$ cat config.mk
export PLATFORM = asap7
export DESIGN_NAME = uart_rx
export DESIGN_NICKNAME = d
export VERILOG_FILES = /design/src/rtl/uart_rx.sv
export SDC_FILE = /design/constraint.sdc
export NUM_CORES = 1
export LEC_CHECK = 0
export BUFFER_PORTS_ARGS = -buffer_cell BUFx2_ASAP7_75t_R
export CAP_MARGIN = 20
export CELL_PAD_IN_SITES_DETAIL_PLACEMENT = 0
export CELL_PAD_IN_SITES_GLOBAL_PLACEMENT = 1
export CORE_MARGIN = 1
export CORE_UTILIZATION = 41
export CORNER = BC
export CTS_CLUSTER_DIAMETER = 20
export DETAILED_ROUTE_END_ITERATION = 8
export PLACE_DENSITY_LB_ADDON = 0.1
export SLEW_MARGIN = 0
export SYNTH_ARGS = -nofsm -noshare
export SYNTH_HDL_FRONTEND = slang
export SYNTH_SLANG_ARGS = --single-unit
$ cat constraint.sdc
# times in ps, capacitances in fF
create_clock -name clk -period 244 [get_ports clk]
set_input_delay 36.6 -clock clk [delete_from_list [all_inputs] [get_ports clk]]
set_output_delay 36.6 -clock clk [all_outputs]
set_load 1 [all_outputs]
$ cat src/rtl/uart_rx.sv
`default_nettype none
// ============================================================================
// Module   : uart_rx
// Purpose  : 8N1 UART receiver. Oversamples rx at clk (CLKS_PER_BIT clocks
//            per bit), centre-samples each bit, and presents every correctly
//            framed byte on rx_reg with a one-cycle rx_done strobe. A stop
//            bit sampled low gives a one-cycle frame_err strobe instead.
// Ports    : clk       - system clock, all logic on posedge
//            rst       - asynchronous active-high reset
//            rx        - serial line from the pin (asynchronous, idles high)
//            rx_reg    - last correctly framed byte
//            rx_done   - pulse: rx_reg updated this cycle
//            rx_busy   - high while a frame is in START/DATA/STOP
//            frame_err - pulse: stop bit sampled low
// Revision : 1.0 - initial release
// ============================================================================
module uart_rx #(
    parameter int CLKS_PER_BIT = 16
) (
    input  logic       clk,
    input  logic       rst,
    input  logic       rx,
    output logic [7:0] rx_reg,
    output logic       rx_done,
    output logic       rx_busy,
    output logic       frame_err
);

    localparam int c_cnt_w = $clog2(CLKS_PER_BIT);

    localparam logic [c_cnt_w-1:0] c_half_last = c_cnt_w'(CLKS_PER_BIT / 2 - 1);
    localparam logic [c_cnt_w-1:0] c_bit_last  = c_cnt_w'(CLKS_PER_BIT - 1);
    localparam logic [c_cnt_w-1:0] c_cnt_zero  = '0;
    localparam logic [c_cnt_w-1:0] c_cnt_one   = c_cnt_w'(1);

    localparam logic [2:0] c_st_wait_high = 3'd0;
    localparam logic [2:0] c_st_idle      = 3'd1;
    localparam logic [2:0] c_st_start     = 3'd2;
    localparam logic [2:0] c_st_data      = 3'd3;
    localparam logic [2:0] c_st_stop      = 3'd4;

    logic [1:0]         r_sync;
    logic [2:0]         r_state;
    logic [c_cnt_w-1:0] r_cnt;
    logic [2:0]         r_bit_idx;
    logic [7:0]         r_shift;
    logic [7:0]         r_rx_reg;
    logic               r_done;
    logic               r_busy;
    logic               r_ferr;

    logic               w_rx_s;
    logic [2:0]         w_state_next;
    logic [c_cnt_w-1:0] w_cnt_next;
    logic [2:0]         w_bit_idx_next;
    logic [7:0]         w_shift_next;
    logic [7:0]         w_rx_reg_next;
    logic               w_done_next;
    logic               w_busy_next;
    logic               w_ferr_next;

    assign w_rx_s = r_sync[1];

    // State and datapath registers
    always_ff @(posedge clk or posedge rst) begin
        if (rst) begin
            r_sync    <= 2'b00;
            r_state   <= c_st_wait_high;
            r_cnt     <= c_cnt_zero;
            r_bit_idx <= 3'd0;
            r_shift   <= 8'h00;
            r_rx_reg  <= 8'h00;
            r_done    <= 1'b0;
            r_busy    <= 1'b0;
            r_ferr    <= 1'b0;
        end else begin
            r_sync    <= {r_sync[0], rx};
            r_state   <= w_state_next;
            r_cnt     <= w_cnt_next;
            r_bit_idx <= w_bit_idx_next;
            r_shift   <= w_shift_next;
            r_rx_reg  <= w_rx_reg_next;
            r_done    <= w_done_next;
            r_busy    <= w_busy_next;
            r_ferr    <= w_ferr_next;
        end
    end

    // Next-state and next-output logic
    always_comb begin
        w_state_next   = r_state;
        w_cnt_next     = r_cnt + c_cnt_one;
        w_bit_idx_next = r_bit_idx;
        w_shift_next   = r_shift;
        w_rx_reg_next  = r_rx_reg;
        w_done_next    = 1'b0;
        w_ferr_next    = 1'b0;

        case (r_state)
            c_st_wait_high: begin
                w_cnt_next = c_cnt_zero;
                if (w_rx_s) begin
                    w_state_next = c_st_idle;
                end
            end

            c_st_idle: begin
                w_cnt_next = c_cnt_zero;
                if (!w_rx_s) begin
                    // The cycle that sees the falling edge is sample 0 of the
                    // start bit, so counting resumes at 1 from here.
                    w_state_next = c_st_start;
                    w_cnt_next   = c_cnt_one;
                end
            end

            c_st_start: begin
                if (r_cnt == c_half_last) begin
                    w_cnt_next     = c_cnt_zero;
                    w_bit_idx_next = 3'd0;
                    // Still low at mid-bit: a real start bit; else a glitch.
                    w_state_next   = w_rx_s ? c_st_idle : c_st_data;
                end
            end

            c_st_data: begin
                if (r_cnt == c_bit_last) begin
                    w_cnt_next     = c_cnt_zero;
                    w_shift_next   = {w_rx_s, r_shift[7:1]};
                    w_bit_idx_next = r_bit_idx + 3'd1;
                    if (r_bit_idx == 3'd7) begin
                        w_state_next = c_st_stop;
                    end
                end
            end

            c_st_stop: begin
                if (r_cnt == c_bit_last) begin
                    w_cnt_next = c_cnt_zero;
                    if (w_rx_s) begin
                        w_rx_reg_next = r_shift;
                        w_done_next   = 1'b1;
                        w_state_next  = c_st_idle;
                    end else begin
                        // Line may be in break; wait for it to return high.
                        w_ferr_next  = 1'b1;
                        w_state_next = c_st_wait_high;
                    end
                end
            end

            default: begin
                w_cnt_next   = c_cnt_zero;
                w_state_next = c_st_wait_high;
            end
        endcase

        w_busy_next = (w_state_next == c_st_start) ||
                      (w_state_next == c_st_data)  ||
                      (w_state_next == c_st_stop);
    end

    assign rx_reg    = r_rx_reg;
    assign rx_done   = r_done;
    assign rx_busy   = r_busy;
    assign frame_err = r_ferr;

endmodule
`default_nettype wire

==> reports/qor.csv, run 1 <==
stage;metric;value;unit
timing;fmax;4854;MHz
yosys;synthDistinctLibCells;25;
global_route;grt_pass1_wl;580;um
critical_path;path_cells;OR4x1 -> OR5x1 -> INVx5 -> OR4x2;
yosys;synthAdderAreaFrac;0;
critical_path;critPathLaunchType;flop;
route;wire_per_inst;1.474;um
global_route;grt_max_degree;32;
critical_path;crit_fanout;10;
route;viasPerCell;5.582;
route;wl;342;um
timing;hold_violations;0;
timing;fin_worst_skew;2.746;ps
layout;nets;184;
min_path;hold_depth;2;
critical_path;r2r-start;r_cnt[0]$_DFF_PP0_;
yosys;syn_avg_cell_area;0.1578;um^2
critical_path;worst-path-buf-inv;1;
layout;final_layout_size_suffix_gt1_frac;0.2912;
yosys;synth_xor_area_frac;0.02345;
route;num_vias;1295;
yosys;synth-seq-cells;31;
power_and_ir_drop;p_leak;10.99;nW
yosys;synth_seq_area_share;0.5729;
timing;finalCritPeriodShare;0.8444;
route;m2_length;126;um
yosys;syn_area;20.51;um^2
layout;design_area;24.99;um^2
floorplan;ioPinCount;14;
yosys;ys_warn_count;1;
place;place_congestion;0.5131;
clock_network;cts-root-buf;BUFx2;
clock_network;clock_path_buffers;2;
place;io_buffers;13;
yosys;synth_comb_area_leader;simple AND/OR/NAND/NOR gates;
floorplan;die_x;9.073;um
critical_path;worstPathRequired;268;ps
clock_network;numCtsBuffers;5;
min_path;hold_path.class;in2reg;
critical_path;crit_arrival;230;ps
timing;rsz0062_at_grt;no;
global_route;track_usage;0.05862;
place;dpl.hpwl;247.7;um
route;first_pass_iters;3;
yosys;synth-simple-area-share;0.1848;
layout;antenna_cells;0;
critical_path;slowest_stage;OR5x1;
floorplan;die_area;82.32;um^2
critical_path;cpLargestDelayFamily;simple AND/OR/NAND/NOR gates;
route;ant_nets;0;
critical_path;cp-end-kind;flop;
clock_network;clock-sinks;31;
timing;timing.slew.headroom;0.7666;
power_and_ir_drop;vdd_ir_drop_max;3015;uV
layout;area_growth_syn_to_layout;21.82;%
clock_network;cts_resized;0;
global_route;grt.overflow.total;0;
timing;setup_viol_count_final;0;
clock_network;htree_levels;2;
route;wl_m3;183;um
min_path;hold_end;r_sync[0]$_DFF_PP0_;
floorplan;fp.dieH;9.073;um
route;m4WireLength;26;um
timing;fin_crit;206.0;ps
critical_path;worstRegToRegCells;4;
min_path;hold_path.startpoint;rx;
critical_path;critPathMaxStageDelay;60;ps
route;drc;0;
layout;final_core_util;0.5274;
yosys;netlist.area_leader.share;0.5729;
place;place_area;24.17;um^2
yosys;yosysTopAreaCell;DFFASRHQNx1;
power_and_ir_drop;power_density;16000;mW/mm^2
clock_network;cts.clk_slew.worst_paths;21;ps
yosys;synth_compound_area_frac;0.1557;
run;maxCapViolCount;0;
timing;setup_tns;0;ps
floorplan;design.core.area;47.39;um^2
floorplan;std_cell_rows;25;
yosys;synthCells;130;
outcome;outcome;complete, no violations;
critical_path;critPathKind;reg2reg;
critical_path;r2r_end;r_state[0]$_DFF_PP0_;
route;drt-initial-drc-count;35;
global_route;grt_pass1_vias;1280;
yosys;synth.area.top_cells;DFFASRHQNx1 (57%), AOI21x1 (8.5%), AND2x2 (7.2%), INVx1 (4.5%), AND3x1 (3.0%);
timing;maxSlewViolCount;0;
critical_path;r2r_slack;38;ps
clock_network;cts_tree;done;
clock_network;clock_latency;36;ps
floorplan;start_util;0.4329;
layout;final_cell_mix;DFFASRHQNx1 (31), TIEHIx1 (31), INVx1 (21), BUFx2 (21), AND2x2 (17);
timing;worst_slew_pin_slew;74.69;ps
[worst register-to-register path, stage by stage, from the launching register on]
cell	delay, ps
DFFASRHQNx1	56
OR4x1	40
OR5x1	60
INVx5	22
OR4x2	16
[cells by family after synthesis]
family / count (synthesis)
buffers and inverters: 24
AO/OA/AOI/OAI: 29
AND/OR/NAND/NOR: 42
XOR/XNOR: 3
flip-flops: 31
other: 1
[routing by layer]
metal | part of all wire | GRT usage | vias to the layer above
M1 | - | - | 492
M2 | 0.37 | 0.1192 | 741
M3 | 0.54 | 0.1225 | 54
M4 | 0.076 | 0.02534 | 8
M5 | 0.018 | 0.01840 | 0
M6 | 0 | 0 | 0
M7 | 0 | 0 | -
[synth_stat cells]
master,instances
AND2x2,17
AND3x1,7
AND4x1,1
AO21x1,5
AO22x1,1
AO32x1,1
AOI21x1,15
BUFx3,1
BUFx6f,1
DFFASRHQNx1,31
INVx1,21
INVx5,1
NAND2x1,3
NOR2x1,3
OA211x2,1
OA21x2,4
OAI21x1,2
OR2x2,2
OR3x1,4
OR4x1,3
OR4x2,1
OR5x1,1
TIEHIx1,1
XNOR2x2,1
XOR2x2,2
[final cells by class]
| class | instances | area, um^2 |
|---|---|---|
| clock buffer | 8 | 0.7436 |
| fill | 278 | 22.39 |
| inverter | 22 | 1.021 |
| multi-input combinational | 74 | 7.465 |
| sequential | 31 | 11.75 |
| tap | 50 | 1.458 |
| tie | 31 | 1.356 |
| timing repair buffer | 16 | 1.196 |
[power by group]
| part | total, mW | switching [mW] | leakage (nW) | internal [mW] |
|---|---|---|---|---|
| registers | 0.171 | 0.0244 | 3.20 | 0.147 |
| clock network | 0.130 | 0.0644 | 0.533 | 0.0654 |
| logic | 0.0989 | 0.0461 | 7.26 | 0.0528 |
[how the worst max path moves through the flow]
stage / endpoint / start / cells after the start
floorplan: rx_reg[7]$_DFFE_PP0P_ / r_cnt[3]$_DFF_PP0_ / 5
global placement: r_state[0]$_DFF_PP0_ / r_cnt[0]$_DFF_PP0_ / 4
detailed placement: r_state[0]$_DFF_PP0_ / r_cnt[0]$_DFF_PP0_ / 4
CTS: r_state[0]$_DFF_PP0_ / r_cnt[0]$_DFF_PP0_ / 4
global route: r_state[0]$_DFF_PP0_ / r_cnt[0]$_DFF_PP0_ / 4
finish: r_state[0]$_DFF_PP0_ / r_cnt[0]$_DFF_PP0_ / 4
[metrics by stage]
step	setup slack (ps)	instances	hold slack (ps)	total power [mW]
floorplan	59.09	160	26.63	0.2572
global placement	42.88	223	31.96	0.2710
detailed placement	38.96	223	32.58	0.2730
CTS	35.72	232	7.710	0.4015
global route	31.55	232	6.529	0.4113
finish	37.98	232	8.573	0.3999
[what timing repair did]
action,CTS,global route
setup buffers,0,0
hold buffers,1,0
hold endpoints to repair,1,0
Power figures use the tool's default switching activity.
==> inputs of run 2 (changes only) <==
==> constraint.sdc (replaced) <==
# times in ps, capacitances in fF
create_clock -name clk -period 200 [get_ports clk]
set_input_delay 30 -clock clk [delete_from_list [all_inputs] [get_ports clk]]
set_output_delay 30 -clock clk [all_outputs]
set_load 1 [all_outputs]
==> run 2 against run 1 <==
Against the previous run: critical path depth stayed put; combinational power is 43% higher; routed wire length is 2.6% lower; final cell count is 0.43% higher; global-route usage is 0.27 points lower; flip-flop and latch count stayed put; largest cell class unchanged; highest routed layer unchanged.
==> reports/qor.csv, run 2 (synthesis results as in run 1) <==
stage;metric;value;unit;change
outcome;outcome;complete, no violations;;
clock_network;clock-sinks;31;;unchanged
floorplan;die_area;82.32;um^2;unchanged
timing;maxSlewViolCount;0;;unchanged
layout;fillCellCount;275;;-1.1%
clock_network;cts_setup_buffers;0;;unchanged
clock_network;clock_latency;36;ps;about the same
critical_path;r2r_slack;7;ps;-31 ps
floorplan;die_x;9.073;um;unchanged
critical_path;cp-end-kind;flop;;
floorplan;ioPinCount;14;;unchanged
power_and_ir_drop;finalPower;454.3;uW;+14%
layout;seqCellArea;11.75;um^2;unchanged
place;place_congestion;0.5055;;-1.5%
layout;fin_cells;233;;+0.43%
place;dp.cells;226;;+1.3%
route;m4WireLength;24;um;-7.7%
global_route;grt_pass1_wl;554;um;-4.5%
clock_network;cts_tree;done;;
critical_path;path_cells;OR4x1 -> OR5x1 -> INVx5 -> OR4x2;;
timing;fin_worst_skew;2.516;ps;-0.2301 ps
timing;rsz0062_at_grt;no;;
power_and_ir_drop;p_leak;11.03;nW;+0.40%
run;maxCapViolCount;0;;unchanged
layout;multi_input_area;7.465;um^2;unchanged
clock_network;cts-root-buf;BUFx2;;
critical_path;slowest_stage;OR5x1;;
layout;antenna_cells;0;;unchanged
route;drt-initial-drc-count;45;;+29%
route;wire_per_inst;1.429;um;-3.0%
global_route;grt_pass1_vias;1205;;-5.9%
timing;finalCritPeriodShare;0.9670;;+0.1227
clock_network;htree_levels;2;;unchanged
timing;setup_tns;0;ps;unchanged
critical_path;critPathMaxStageDelay;59;ps;about the same
route;drc;0;;unchanged
layout;area_growth_syn_to_layout;21.61;%;
route;num_vias;1259;;-2.8%
critical_path;crit_fanout;10;;unchanged
timing;timing.slew.headroom;0.7764;;+0.009849
clock_network;cts.clk_slew.worst_paths;20;ps;-2 ps
timing;hold_violations;0;;unchanged
critical_path;worstPathRequired;223;ps;-45 ps
place;io_buffers;13;;unchanged
critical_path;critPathKind;reg2reg;;
layout;final_cell_mix;DFFASRHQNx1 (31), TIEHIx1 (31), INVx1 (21);;
critical_path;critPathLaunchType;flop;;
critical_path;crit_arrival;216;ps;-14 ps
critical_path;cpLargestDelayFamily;simple AND/OR/NAND/NOR gates;;
route;wl;333;um;-2.6%
min_path;hold_path.class;in2reg;;
global_route;grt_max_degree;32;;unchanged
floorplan;design.core.area;47.39;um^2;unchanged
route;m2_length;127;um;+0.79%
global_route;track_usage;0.05588;;-0.002748
timing;fin_crit;193.4;ps;-12.62 ps
clock_network;cts_resized;0;;unchanged
power_and_ir_drop;power_density;18210;mW/mm^2;+14%
floorplan;fp.dieH;9.073;um;unchanged
clock_network;numCtsBuffers;5;;unchanged
clock_network;clock_path_buffers;2;;unchanged
timing;fmax;5170;MHz;+6.5%
floorplan;start_util;0.4329;;unchanged
route;wl_m3;174;um;-4.9%
critical_path;worst-path-buf-inv;1;;unchanged
place;dpl.hpwl;246;um;-0.69%
layout;final_layout_size_suffix_gt1_frac;0.2951;;+0.003873
route;ant_nets;0;;unchanged
route;first_pass_iters;2;;-1
timing;setup_viol_count_final;0;;unchanged
route;viasPerCell;5.403;;-3.2%
timing;worst_slew_pin_slew;71.54;ps;-3.152 ps
floorplan;std_cell_rows;25;;unchanged
power_and_ir_drop;vdd_ir_drop_max;3178;uV;+5.4%
layout;nets;187;;+1.6%
clock_network;hold_buffers;1;;unchanged
global_route;grt.overflow.total;0;;unchanged
run 2: worst reg2reg max path: stages (launching register included):
cell	delay, ps
DFFASRHQNx1	45
OR4x1	37
OR5x1	59
INVx5	23
OR4x2	16
run 2: power by group:
group / switching, mW / internal, mW
logic: 0.0663 / 0.0750
registers: 0.0221 / 0.179
clock network: 0.0717 / 0.0401
run 2: cell type report:
cell class | instances | area share
clock buffer | 6 | 0.01753
timing repair buffer | 19 | 0.05845
inverter | 22 | 0.04091
tap | 50 | 0.05845
tie | 31 | 0.05435
sequential | 31 | 0.4711
multi-input combinational | 74 | 0.2992
run 2: per-stage QoR:
step,instance area (um^2),hold slack [ps],utilization,setup WS (ps)
after floorplan,21.83,20.03,-,15.09
after global placement,24.44,31.11,0.5157,12.34
after detailed placement,24.44,31.28,0.5157,9.141
after CTS,24.95,2.155,0.5265,5.907
after global routing,24.95,0.4872,0.5265,0.5037
final,24.95,2.684,0.5265,6.592
run 2: per-layer routing:
metal,part of all wire,track usage,vias to the layer above
M5,0.021,0.02381,0
M3,0.52,0.1129,37
M1,-,-,496
M4,0.072,0.02172,11
M2,0.38,0.1149,715
M7,0,0,-
M6,0,0,0
run 2: worst paths after layout:
check                           cells after the start                  endpoint                start
worst min register to register                      1       r_sync[1]$_DFF_PP0_  r_sync[0]$_DFF_PP0_
max in group asynchronous                           3     rx_reg[4]$_DFFE_PP0P_                  rst
worst min-delay path                                2       r_sync[0]$_DFF_PP0_                   rx
worst max-delay path                                4      r_state[0]$_DFF_PP0_   r_cnt[1]$_DFF_PP0_
min in group asynchronous                           3  r_bit_idx[2]$_DFFE_PP0P_                  rst
worst max register to register                      4      r_state[0]$_DFF_PP0_   r_cnt[1]$_DFF_PP0_
==> inputs of run 3 (changes only) <==
==> constraint.sdc (replaced) <==
# times in ps, capacitances in fF
create_clock -name clk -period 210 [get_ports clk]
set_input_delay 31.5 -clock clk [delete_from_list [all_inputs] [get_ports clk]]
set_output_delay 31.5 -clock clk [all_outputs]
set_load 1 [all_outputs]
==> run 3 against run 2 <==
Against the previous run: power is 5.8% lower; clock-buffer cell count stayed put; critical path depth stayed put; via count is 0.71% higher; critical path type unchanged; highest routed layer unchanged.
==> reports/qor.csv, run 3 (synthesis results as in run 1) <==
stage;metric;value;unit;change
layout;final_layout_size_suffix_gt1_frac;0.2912;;-0.003873
critical_path;cp-end-kind;flop;;
power_and_ir_drop;power_frac_seq;0.452;;+0.009
timing;rsz0062_at_grt;no;;
power_and_ir_drop;p_leak;10.90;nW;-1.2%
clock_network;clock_path_buffers;2;;unchanged
clock_network;clock-sinks;31;;unchanged
place;dpl.hpwl;246.2;um;about the same
route;viasPerCell;5.466;;+1.1%
timing;setup_viol_count_final;0;;unchanged
timing;fin_ws;11.60;ps;+5.009 ps
timing;timing.slew.headroom;0.7698;;-0.006653
power_and_ir_drop;switching_power;150.3;uW;-6.1%
global_route;grt_pass1_wl;570;um;+2.9%
layout;fin_cells;232;;-0.43%
floorplan;fp.dieH;9.073;um;unchanged
timing;holdWs;3.909;ps;+1.225 ps
power_and_ir_drop;vdd_ir_drop_max;3702;uV;+16%
layout;final_cell_mix;DFFASRHQNx1 (31), TIEHIx1 (31), INVx1 (21);;
critical_path;critPathLaunchType;flop;;
route;drt-initial-drc-count;40;;-11%
floorplan;design.core.area;47.39;um^2;unchanged
timing;setup_tns;0;ps;unchanged
route;wl;332;um;-0.30%
critical_path;crit_fanout;10;;unchanged
timing;finalCritPeriodShare;0.9448;;-0.02228
place;io_buffers;13;;unchanged
clock_network;htree_levels;2;;unchanged
layout;nets;186;;-0.53%
layout;area_growth_syn_to_layout;21.18;%;
critical_path;crit_arrival;221;ps;+5 ps
floorplan;std_cell_rows;25;;unchanged
place;place_area;24.35;um^2;-0.36%
global_route;track_usage;0.05715;;+0.001272
clock_network;cts.clk_slew.worst_paths;20;ps;about the same
outcome;outcome;complete, no violations;;
layout;design_area;24.86;um^2;-0.35%
global_route;grt.overflow.total;0;;unchanged
timing;fin_worst_skew;2.746;ps;+0.2305 ps
timing;hold_violations;0;;unchanged
timing;fin_crit;198.4;ps;+4.991 ps
floorplan;start_util;0.4329;;unchanged
place;pre_cts_slack;14.04;ps;+4.895 ps
floorplan;die_x;9.073;um;unchanged
power_and_ir_drop;power_density;17210;mW/mm^2;-5.5%
clock_network;numCtsBuffers;5;;unchanged
min_path;hold_path.class;in2reg;;
critical_path;worstPathRequired;233;ps;+10 ps
power_and_ir_drop;p_int;277.6;uW;-5.7%
place;dp.cells;225;;-0.44%
route;wire_per_inst;1.431;um;+0.13%
route;first_pass_iters;2;;unchanged
run;maxCapViolCount;0;;unchanged
timing;fmax;5040;MHz;-2.5%
place;place_congestion;0.5067;;+0.24%
route;num_vias;1268;;+0.71%
route;ant_nets;0;;unchanged
global_route;grt_pass1_vias;1236;;+2.6%
global_route;grt_max_degree;32;;unchanged
clock_network;cts_setup_buffers;0;;unchanged
timing;worst_slew_pin_slew;73.67;ps;+2.129 ps
power_and_ir_drop;power_frac_comb;0.302;;-0.009
power_and_ir_drop;finalPower;427.9;uW;-5.8%
timing;maxSlewViolCount;0;;unchanged
clock_network;cts-root-buf;BUFx2;;
power_and_ir_drop;switching_share;0.3513;;-0.0009438
clock_network;cts_tree;done;;
layout;final_core_util;0.5246;;-0.001847
floorplan;die_area;82.32;um^2;unchanged
critical_path;critPathKind;reg2reg;;
layout;antenna_cells;0;;unchanged
route;drc;0;;unchanged
power_and_ir_drop;p_clk_frac;0.246;;about the same
floorplan;ioPinCount;14;;unchanged
clock_network;clock_latency;36;ps;about the same
-- run 3: area by class of cell --
| type | count | area (um^2) |
|---|---|---|
| fillers | 265 | 22.53 |
| flip-flops and latches | 31 | 11.75 |
| multi-input cells | 74 | 7.465 |
| well taps | 50 | 1.458 |
| repair buffers | 18 | 1.371 |
| tie cells | 31 | 1.356 |
| inverters | 22 | 1.021 |
| clock buffers | 6 | 0.4374 |
-- run 3: worst paths after layout --
check	slack, ps	startpoint	cells past startpoint	end
setup / recovery	12	r_cnt[2]$_DFF_PP0_	4	r_state[0]$_DFF_PP0_
hold / removal	4	rx	2	r_sync[0]$_DFF_PP0_
setup reg to reg	12	r_cnt[2]$_DFF_PP0_	4	r_state[0]$_DFF_PP0_
hold reg to reg	32	r_sync[0]$_DFF_PP0_	1	r_sync[1]$_DFF_PP0_
max in group asynchronous	172	rst	3	r_shift[1]$_DFFE_PP0P_
min in group asynchronous	15	rst	3	r_sync[0]$_DFF_PP0_
-- run 3: power groups by stage --
stage | sequential, mW | combinational [mW] | clock [mW]
2_1_floorplan | 0.200 | 0.0991 | 0
3_3_place_gp | 0.197 | 0.127 | 0
3_5_place_dp | 0.197 | 0.129 | 0
4_1_cts | 0.193 | 0.129 | 0.109
5_1_grt | 0.195 | 0.136 | 0.116
6_report | 0.194 | 0.129 | 0.105
-- run 3: repair_timing --
item                                   4_1_cts  5_1_grt
gates resized for setup                      0        0
endpoints found under the hold margin        1        0
hold buffers                                 1        0
setup endpoints to repair                    0        0
-- run 3: worst max-delay path: stages (launching register included) --
cell and delay, ps:
DFFASRHQNx1 51, OR4x1 38, OR5x1 59, INVx5 21, OR4x2 16
-- run 3: metal layers --
metal	track usage	wire [um]
M4	0.02534	29
M5	0.01894	9
M2	0.1215	126
M3	0.1137	167
M6	0	0
M7	0	0
